==> src/rtl/expipe_pkg.sv <==
// Shared execution-pipeline types: the result record carried on the common data bus.
package expipe_pkg;

    localparam int EU_N       = 4;
    localparam int ROB_IDX_W  = 6;
    localparam int XLEN       = 32;
    localparam int EXC_CODE_W = 4;

    typedef struct packed {
        logic [ROB_IDX_W-1:0]  rob_idx;
        logic [XLEN-1:0]       res_value;
        logic                  except_raised;
        logic [EXC_CODE_W-1:0] except_code;
    } cdb_data_t;

endpackage

==> src/rtl/cdb_tx_buffer_fifo_ptr_ctrl.sv <==
// Head/tail/count bookkeeping for the CDB result buffer; handshake flags come
// from registered state only so no input reaches eu_ready/cdb_valid combinationally.
module cdb_tx_buffer_fifo_ptr_ctrl #(
    parameter int  DEPTH = 4,
    localparam int PTR_W = $clog2(DEPTH),
    localparam int CNT_W = PTR_W + 1
) (
    input  logic             clk,
    input  logic             rst_n,
    input  logic             flush,
    input  logic             push_req,
    input  logic             pop_req,
    output logic             push,
    output logic             pop,
    output logic [PTR_W-1:0] head,
    output logic [PTR_W-1:0] tail,
    output logic [CNT_W-1:0] count,
    output logic             full,
    output logic             empty
);

    logic [PTR_W-1:0] head_reg, head_next;
    logic [PTR_W-1:0] tail_reg, tail_next;
    logic [CNT_W-1:0] count_reg, count_next;

    assign full  = (count_reg == CNT_W'(DEPTH));
    assign empty = (count_reg == '0);
    assign push  = push_req && !full;
    assign pop   = pop_req && !empty;

    assign head  = head_reg;
    assign tail  = tail_reg;
    assign count = count_reg;

    always_comb begin
        head_next  = head_reg;
        tail_next  = tail_reg;
        count_next = count_reg;
        if (flush) begin
            // Flush wins over any handshake in the same cycle.
            head_next  = '0;
            tail_next  = '0;
            count_next = '0;
        end else begin
            if (push) tail_next = tail_reg + 1'b1;
            if (pop)  head_next = head_reg + 1'b1;
            case ({push, pop})
                2'b10:   count_next = count_reg + 1'b1;
                2'b01:   count_next = count_reg - 1'b1;
                default: count_next = count_reg;
            endcase
        end
    end

    always_ff @(posedge clk or negedge rst_n) begin
        if (!rst_n) begin
            head_reg  <= '0;
            tail_reg  <= '0;
            count_reg <= '0;
        end else begin
            head_reg  <= head_next;
            tail_reg  <= tail_next;
            count_reg <= count_next;
        end
    end

endmodule

==> src/rtl/cdb_tx_buffer.sv <==
// In-order result queue between one execution unit and its CDB arbiter slot.
// The oldest entry is always presented; there is no bypass from EU to CDB.
module cdb_tx_buffer
    import expipe_pkg::*;
#(
    parameter int  DEPTH = 4,
    localparam int PTR_W = $clog2(DEPTH),
    localparam int CNT_W = PTR_W + 1
) (
    input  logic             clk_i,
    input  logic             rst_n_i,
    input  logic             flush_i,
    input  logic             eu_valid_i,
    output logic             eu_ready_o,
    input  cdb_data_t        eu_data_i,
    output logic             cdb_valid_o,
    input  logic             cdb_ready_i,
    output cdb_data_t        cdb_data_o,
    output logic [CNT_W-1:0] count_o
);

    logic             push;
    logic             pop;
    logic             full;
    logic             empty;
    logic [PTR_W-1:0] head;
    logic [PTR_W-1:0] tail;

    cdb_data_t entry_mem [DEPTH];

    cdb_tx_buffer_fifo_ptr_ctrl #(
        .DEPTH (DEPTH)
    ) u_ptr_ctrl (
        .clk      (clk_i),
        .rst_n    (rst_n_i),
        .flush    (flush_i),
        .push_req (eu_valid_i),
        .pop_req  (cdb_ready_i),
        .push     (push),
        .pop      (pop),
        .head     (head),
        .tail     (tail),
        .count    (count_o),
        .full     (full),
        .empty    (empty)
    );

    // Payload storage is deliberately left unreset; validity lives in count.
    always_ff @(posedge clk_i) begin
        if (push && !flush_i) begin
            entry_mem[tail] <= eu_data_i;
        end
    end

    assign eu_ready_o  = !full;
    assign cdb_valid_o = !empty;
    assign cdb_data_o  = entry_mem[head];

    always @(posedge clk_i) begin
        if (rst_n_i) begin
            assert (DEPTH >= 2 && (DEPTH & (DEPTH - 1)) == 0)
                else $error("cdb_tx_buffer: DEPTH %0d is not a power of two >= 2", DEPTH);
            assert (!(push && full))
                else $error("cdb_tx_buffer: push while full");
            assert (!(pop && empty))
                else $error("cdb_tx_buffer: pop while empty");
        end
    end

endmodule
==> config.mk <==
export PLATFORM = ihp-sg13g2
export DESIGN_NAME = cdb_tx_buffer
export DESIGN_NICKNAME = d
export VERILOG_FILES = /design/src/rtl/expipe_pkg.sv /design/src/rtl/cdb_tx_buffer_fifo_ptr_ctrl.sv /design/src/rtl/cdb_tx_buffer.sv
export SDC_FILE = /design/constraint.sdc
export NUM_CORES = 1
export LEC_CHECK = 0
export BUFFER_PORTS_ARGS = -buffer_cell sg13g2_buf_2
export CAP_MARGIN = 5
export CORE_MARGIN = 20
export CORE_UTILIZATION = 50
export DETAILED_ROUTE_END_ITERATION = 10
export PLACE_DENSITY = 0.76
export REMOVE_ABC_BUFFERS = 1
export SLEW_MARGIN = 15
export SYNTH_ARGS = -nofsm -noshare
export SYNTH_HDL_FRONTEND = slang
export SYNTH_SLANG_ARGS = --single-unit
==> constraint.sdc <==
create_clock -name clk_i -period 2.78 [get_ports clk_i]
set_input_delay 0.139 -clock clk_i [delete_from_list [all_inputs] [get_ports clk_i]]
set_output_delay 0.139 -clock clk_i [all_outputs]
set_load 0.005 [all_outputs]
==> results.toml, run 1 <==
[outcome]
status = "finished with violations"
failed_checks = "max-fanout violations"

[drt]
vias_per_cell = 5.57
num_vias = 4784
ant_nets = 0
avgRoutedWirePerCell_um = 29.1
drc_errors = 0
dr.pass1.iters = 4
drt_iter0_drc = 202
wirelength_um = 25000

[timing]
drv_slew = 0
timing.final.crit_share = 0.614
fin_crit_ns = 1.71
setup_viol = 0
relSlewSlack = 0.776
fin_skew_ns = 0.00571
max_freq_ghz = 0.586
tightest_slew_ns = 0.563
rsz0062_at_grt = "false"
drv_fanout = 1
setup_tns_ns = 0
finalHoldViolations = 0

[logic_synthesis]
netlist_area_um2 = 14800
ys_top_cells_by_area = "dfrbpq_1 (59%), mux2_1 (21%), mux4_1 (11%)"
syn_inst = 480
synth_comb_area_leader = "multiplexers"
synth_compound_area_frac = 0.00760
synthSimpleGateAreaFrac = 0.0186
synthXorXnorAreaFrac = 0.00392
yosysTopAreaCell = "dfrbpq_1"
synth_top_area_frac = 0.593
synthTopCellsByCount = "dfrbpq_1 (179), mux2_1 (170), mux4_1 (43)"
ys.flop_type = "dfrbpq_1"
ys_seq_elements = 179
yosysWarnings = 1
syn_avg_cell_area_um2 = 30.8
synth.area.mux_share = 0.323
ys_seq_area_frac = 0.593
synth_most_common_cell = "dfrbpq_1"
synth_cell_type_count = 34

[die]
dieArea_um2 = 44900
die_w_um = 212
initial_core_util = 0.518
core-area_um2 = 28600
die_h_um = 212
taps = 0
io_pins = 96
rows = 44

[cells_and_area]
area_delta_synth_final_pct = 26.9
fin_cells = 859
largest_register_ffs = 172
nets = 896
drive_gt1_frac = 0.187
fill_cells = 1243
diodes = 0

[power_and_ir_drop]
seq_power_share = 0.570
power_switching_mw = 1.37
leakagePower_nw = 769
powerDensity_nw_per_um2 = 436
p_sw_frac = 0.168
power_mw = 8.18
intPower_mw = 6.80
comb_power_share = 0.120
power_frac_clock = 0.310
irDropWorstVdd_v = 0.00241

[setup_path]
end_kind = "primary output"
max_stage_delay_ns = 0.42
start_kind = "flop"
crit_chain = "buf_1, mux4_1, buf_2"
path_class = "reg -> out"
path_max_fanout = 8
arrival_ns = 1.57
cpMaxStageDelayCell = "buf_1"
critPathRequiredTime_ns = 2.64

[global_routing]
antenna_found_initial = 0
grt_pass1_wl_um = 39100
gr-total-overflow = 0
grt_pass1_vias = 5622
grt_max_degree = 17
grt_usage = 0.0755

[cts]
cts_buffers = 49
cts_buffer_depth = 3
clk_latency_ns = 0.37
htree_levels = 5
cts-root-buf = "buf_8"
clk_pin_slew_ns = 0.03
cts_tree = "built"
cts_resized = 0
cts_sinks = 179

[flow_run]
maxCapViolCount = 0

[place]
io_buffers = 95
place_congestion = 0.519
hpwl_um = 18100
dp.cells = 752

[min_path]
hold_class = "in -> reg"
[layer usage]
metal	vias to the layer above	routed length, um	GRT usage
Metal4	0	221	0.00138
Metal3	28	11500	0.124
Metal2	2207	13300	0.183
Metal5	-	0	0
Metal1	2549	-	-
[cell type report]
type / instances / area (um2) / share of cell area
clock buffer: 49 / 1500 / 0.0801
clock inverter: 13 / 70.8 / 0.00377
inverter: 5 / 29.0 / 0.00155
multi-input combinational: 259 / 5230 / 0.279
sequential: 179 / 8770 / 0.467
tie: 172 / 1250 / 0.0665
timing repair buffer: 182 / 1920 / 0.102
[cells by family after synthesis]
logic type                count (synthesis)
buffers and inverters                    41
AOI/OAI and AO/OA                        11
and+or+nand+nor                          28
muxes                                   216
DFF                                     179
other                                     1
xor gates and xnor gates                  4
[critical path: cells and delay by family (launching register included)]
| kind | cells | cell delay (ns) |
|---|---|---|
| multiplexers | 1 | 0.34 |
| flip-flops | 1 | 0.34 |
| buffers and inverters | 2 | 0.51 |
[final timing paths]
path	from	endpoint	slack, ns	cells after the start
hold / removal	cdb_ready_i	u_ptr_ctrl.count[0]	0.03	3
setup reg to reg	u_ptr_ctrl.count[2]	entry_mem[2][13]	1.10	6
hold reg to reg	entry_mem[0][16]	entry_mem[0][16]	0.32	1
min in group asynchronous	rst_n_i	u_ptr_ctrl.count[1]	0.39	2
setup / recovery	u_ptr_ctrl.head[0]	cdb_data_o[12]	1.07	3
max in group asynchronous	rst_n_i	u_ptr_ctrl.tail[1]	2.37	2
[what timing repair did]
item | in CTS | in global routing
hold buffers | 45 | 0
setup buffers | 0 | 0
hold endpoints to repair | 176 | 0
[power groups by stage]
stage	registers [mW]	logic, mW	clock network (mW)
final	4.66	0.981	2.53
after global routing	4.71	1.08	2.67
after CTS	4.66	0.995	2.55
after detailed placement	4.69	0.943	0
after global placement	4.66	0.922	0
after floorplan	4.61	0.676	0
[cells in the final DEF (no fill, tap or decap), types with 2 or more instances in the layout]
cell and instances:
buf_1 34, and2_1 2, mux2_2 3, inv_1 17
mux2_1 170, nor2b_1 2, tiehi 172, o21ai_1 7
xor2_1 2, nand3_1 3, nand2b_1 3, buf_16 16
buf_8 33, mux4_1 43, nor2_1 3, dlygate4sd3_1 45
nand2_1 6, buf_2 102, dfrbpq_1 179, xnor2_1 2
[metrics by stage]
step / worst slack (ns) / utilization / instance area [um2] / hold slack [ns]
after floorplan: 0.0273 / - / 15300 / 0.192
after global placement: 1.07 / 0.576 / 16500 / 0.308
after detailed placement: 1.04 / 0.576 / 16500 / 0.309
after CTS: 1.03 / 0.657 / 18800 / 0.0119
after global routing: 0.917 / 0.657 / 18800 / 0.0136
final: 1.07 / 0.657 / 18800 / 0.0334
Note: power is estimated with default switching activity, not from simulation.
==> inputs of run 2 (changes only) <==
PLACE_DENSITY = 0.79   (was 0.76)
clock period = 1.5 ns   (was 2.78 ns; I/O delays follow)
==> run 2 against run 1 <==
The flow still finishes with violations (max-fanout violations). Via count increased by 1.1%. Sequential power increased by 86%. Worst setup slack got worse by 0.93 ns. Die area unchanged. Total power increased by 86%. Critical endpoint is now cdb_data_o[20]. Critical path type unchanged. Utilization increased by 0.60 points. Critical path depth increased by 1.
==> results.toml, run 2 (same netlist as run 1, synthesis figures left out) <==
[outcome]
status = "finished with violations"
failed_checks = "max-fanout violations"

[drt]
num_vias = 4839
avgRoutedWirePerCell_um = 29.5
wirelength_um = 25500
drc_errors = 0
drt_iter0_drc = 155
ant_nets = 0
dr.pass1.iters = 4
vias_per_cell = 5.58

[cts]
cts_sinks = 179
cts_setup_buffers = 0
cts_tree = "built"
clk_latency_ns = 0.38
clk_pin_slew_ns = 0.03
cts-root-buf = "buf_8"
htree_levels = 5
cts_buffer_depth = 3
cts_buffers = 49

[place]
io_buffers = 95
hpwl_um = 18800
place_congestion = 0.531
dp.cells = 757
placedInstanceArea_um2 = 16600

[cells_and_area]
fin_cells = 867
layout.cells.most_common_list = "dfrbpq_1 (178), tiehi (172), mux2_1 (170)"
nets = 904
drive_gt1_frac = 0.205
final_area_um2 = 18900
largest_register_ffs = 172
fill_cells = 1239
diodes = 0
final_core_util = 0.663
area_delta_synth_final_pct = 28.1
final_common_cell = "dfrbpq_1"

[power_and_ir_drop]
leakagePower_nw = 763
powerDensity_nw_per_um2 = 802
power_mw = 15.2
irDropWorstVdd_v = 0.0127

[timing]
rsz0062_at_grt = "false"
drv_fanout = 1
drv_slew = 0
setup_tns_ns = 0
timing.final.crit_share = 0.905
fin_skew_ns = 0.0136
finalHoldViolations = 0
setup_viol = 0
fin_crit_ns = 1.36
tightest_slew_ns = 0.288
relSlewSlack = 0.885
max_freq_ghz = 0.737

[setup_path]
arrival_ns = 1.28
end_kind = "primary output"
critPathRequiredTime_ns = 1.42
path_max_fanout = 8
start_kind = "flop"
path_class = "reg -> out"
ff2ff_path_depth = 6

[global_routing]
grtUsagemetal3 = 0.122
antenna_found_initial = 0
grt_usage = 0.0770
use_metal2 = 0.193
grt.metal4_usage = 0
grt_pass1_wl_um = 39600
grt_max_degree = 17
gr-total-overflow = 0
grt_pass1_vias = 5479
grt_busiest_layer = "Metal2"

[min_path]
hold_class = "in -> reg"
min_delay_path_depth = 3

[die]
io_pins = 96
core-area_um2 = 28600
rows = 44
taps = 0
dieArea_um2 = 44900
initial_core_util = 0.518
die_w_um = 212
die_h_um = 212

[flow_run]
maxCapViolCount = 0
## run 2: changes by cell type in the layout (fill, tap and decap cells not counted), sizes merged
cell	before	now
dlygate4sd3	45	48
buf	186	191
## run 2: worst paths after layout
path	end	slack [ns]	startpoint
min in group asynchronous	u_ptr_ctrl.count[1]	0.33	rst_n_i
hold / removal	u_ptr_ctrl.tail[0]	0.26	flush_i
max in group asynchronous	u_ptr_ctrl.count[2]	1.14	rst_n_i
setup / recovery	cdb_data_o[20]	0.14	u_ptr_ctrl.head[0]
hold reg to reg	entry_mem[0][5]	0.31	entry_mem[0][5]
setup reg to reg	entry_mem[2][29]	0.15	u_ptr_ctrl.count[0]
## run 2: worst max-delay path, cell delays in order, from the launching register on
cell and delay (ns):
dfrbpq_2 0.24, buf_8 0.12, buf_1 0.17, mux4_1 0.29
buf_2 0.09
## run 2: where the power goes
part | total (mW) | internal, mW | switching, mW
combinational | 1.84 | 1.25 | 0.596
sequential | 8.65 | 8.19 | 0.461
clock | 4.70 | 3.19 | 1.51
## run 2: timing repair
| item | 4_1_cts | 5_1_grt |
|---|---|---|
| hold buffers | 48 | 0 |
| endpoints found under the setup margin | 6 | 1 |
| gates resized for setup | 2 | 1 |
| endpoints found under the hold margin | 185 | 0 |
## run 2: per-stage QoR
stage	hold slack [ns]	worst slack, ns
after floorplan	0.128	-1.25
after global placement	0.250	0.206
after detailed placement	0.255	0.141
after CTS	0.231	0.0395
after global routing	0.224	0.0131
final	0.255	0.143
## run 2: area by class of cell
| class | count | area [um2] | share of cell area |
|---|---|---|---|
| repair buffers | 190 | 2090 | 0.110 |
| inverters | 5 | 29.0 | 0.00153 |
| flip-flops and latches | 179 | 8770 | 0.463 |
| clock buffers | 49 | 1500 | 0.0794 |
| clock inverters | 13 | 70.8 | 0.00374 |
| multi-input cells | 259 | 5230 | 0.276 |
| tie cells | 172 | 1250 | 0.0659 |
## run 2: per-layer routing
metal / wire length, um / vias up / share of wire
Metal5: 0 / - / 0
Metal4: 121 / 0 / 0.0047
Metal3: 11200 / 41 / 0.44
Metal2: 14200 / 2233 / 0.56
Metal1: - / 2565 / -
==> inputs of run 3 (changes only) <==
HOLD_SLACK_MARGIN = 0.03   (was not set)
SETUP_SLACK_MARGIN = 0.5   (was not set)
==> run 3 against run 2 <==
Count of clock-buffer cells in the layout did not move. Global-route usage rose by 0.51 points. Fmax rose by 9.3%. The flow still finishes with violations (max-fanout violations). Total power rose by 1.7%. Final area rose by 9.9%. Hold slack got worse by 0.19 ns. Via count rose by 5.6%. Clock power barely moved. Sequential share of layout area fell by 4.1 points. Clock skew fell by 0.0092 ns. Critical endpoint is now entry_mem[1][17]. Highest routed layer unchanged. Final cell count rose by 5.7%. Die area did not move.
==> results.toml, run 3 (same netlist as run 1, synthesis figures left out) <==
[cells_and_area]
nets = 953
fill_cells = 1055
layout.cells.most_common_list = "dfrbpq_1 (174), tiehi (172), mux2_1 (170)"
diodes = 0
area_delta_synth_final_pct = 40.7
drive_gt1_frac = 0.264
final_common_cell = "dfrbpq_1"
largest_register_ffs = 172
final_core_util = 0.728

[die]
io_pins = 96
initial_core_util = 0.518
die_h_um = 212
dieArea_um2 = 44900
taps = 0
rows = 44
core-area_um2 = 28600
die_w_um = 212

[timing]
tightest_slew_ns = 0.178
timing.final.crit_share = 0.828
drv_slew = 0
fin_skew_ns = 0.00441
relSlewSlack = 0.929
finalHoldViolations = 0
max_freq_ghz = 0.805
finalWorstSetupSlack_ns = 0.258
rsz0062_at_grt = "true"
setup_viol = 0
fin_crit_ns = 1.24
drv_fanout = 1

[cts]
clk_pin_slew_ns = 0.03
clk_latency_ns = 0.37
cts_buffers = 49
cts_tree = "built"
htree_levels = 5
cts_buffer_depth = 3
cts_sinks = 179
cts-root-buf = "buf_8"

[min_path]
worstHoldStart = "eu_valid_i"
hold_class = "in -> reg"

[place]
post-place-ws_ns = 0.141
hpwl_um = 18800
place_congestion = 0.531
io_buffers = 95

[setup_path]
path_max_fanout = 8
start_kind = "flop"
crit_start = "u_ptr_ctrl.count[1]"
r2r-start = "u_ptr_ctrl.count[1]"
critPathRequiredTime_ns = 1.75
arrival_ns = 1.49
end_kind = "flop"
path_class = "reg -> reg"

[outcome]
status = "finished with violations"
failed_checks = "max-fanout violations"

[drt]
ant_nets = 0
avgRoutedWirePerCell_um = 30.2
num_vias = 5110
vias_per_cell = 5.58
wirelength_um = 27600
drt_iter0_drc = 201
drc_errors = 0
dr.pass1.iters = 4

[flow_run]
maxCapViolCount = 0

[power_and_ir_drop]
powerDensity_nw_per_um2 = 742
leakagePower_nw = 712
irDropWorstVdd_v = 0.0197

[global_routing]
grt_pass1_wl_um = 42200
grt_usage = 0.0821
antenna_found_initial = 0
grt_pass1_vias = 5709
grt_max_degree = 17
gr-total-overflow = 0
-- run 3: changes by cell type in the layout (fill, tap and decap cells not counted), moves of 2 or more --
| cell | delta |
|---|---|
| buf_16 | +26 |
| dfrbpq_1 | -4 |
| buf_1 | -10 |
| buf_8 | +30 |
| dlygate4sd3_1 | +2 |
| dfrbpq_2 | +4 |
-- run 3: critical path, cell delays in order, from the launching register on --
cell and delay, ns:
dfrbpq_2 0.20, buf_1 0.08, buf_2 0.08, nor2_2 0.04
a21oi_2 0.08, nand4_1 0.11, buf_2 0.13, buf_4 0.09
buf_16 0.08, buf_8 0.09, mux2_1 0.13
-- run 3: path summary, 6_finish.rpt --
check | to | slack [ns] | cells after the start
min reg2reg | entry_mem[3][38] | 0.31 | 1
max | entry_mem[1][17] | 0.26 | 10
min | u_ptr_ctrl.count[0] | 0.06 | 4
max in group asynchronous | u_ptr_ctrl.count[2] | 1.14 | 2
max reg2reg | entry_mem[1][17] | 0.26 | 10
min in group asynchronous | u_ptr_ctrl.count[1] | 0.34 | 2
-- run 3: cell type report --
class                      count  area [um2]  share of cell area
inverter                       5        30.8             0.00148
sequential                   179        8780               0.422
multi-input combinational    259        5230               0.252
tie                          172        1250              0.0600
timing repair buffer         239        3950               0.190
clock inverter                13        70.8             0.00340
clock buffer                  49        1500              0.0723
-- run 3: layer usage --
layer	track usage	up-vias	routed length, um
Metal4	0	0	295
Metal2	0.212	2374	15800
Metal5	0	-	0
Metal1	-	2676	-
Metal3	0.126	60	11500
-- run 3: power breakdown --
group	switching [mW]	internal [mW]
Clock	1.52	3.19
Sequential	0.471	8.19
Combinational	0.653	1.43
-- run 3: per-stage QoR --
| step | power, mW | area, um2 | hold WS [ns] | std cells | setup TNS, ns |
|---|---|---|---|---|---|
| 2_1_floorplan | 9.80 | 15300 | 0.128 | 615 | -122.18 |
| 3_3_place_gp | 10.4 | 16600 | 0.250 | 757 | 0 |
| 3_5_place_dp | 10.5 | 16600 | 0.255 | 757 | 0 |
| 4_1_cts | 15.5 | 20600 | 0.0333 | 904 | 0 |
| 5_1_grt | 16.0 | 20800 | 0.0586 | 916 | 0 |
| 6_report | 15.5 | 20800 | 0.0609 | 916 | 0 |
-- run 3: repair_timing --
action	in CTS	in global routing
endpoints found under the hold margin	185	0
resized for setup	147	17
endpoints found under the setup margin	217	220
setup buffers	35	12
pin swaps	7	5
hold buffers	50	0
gates cloned	0	0
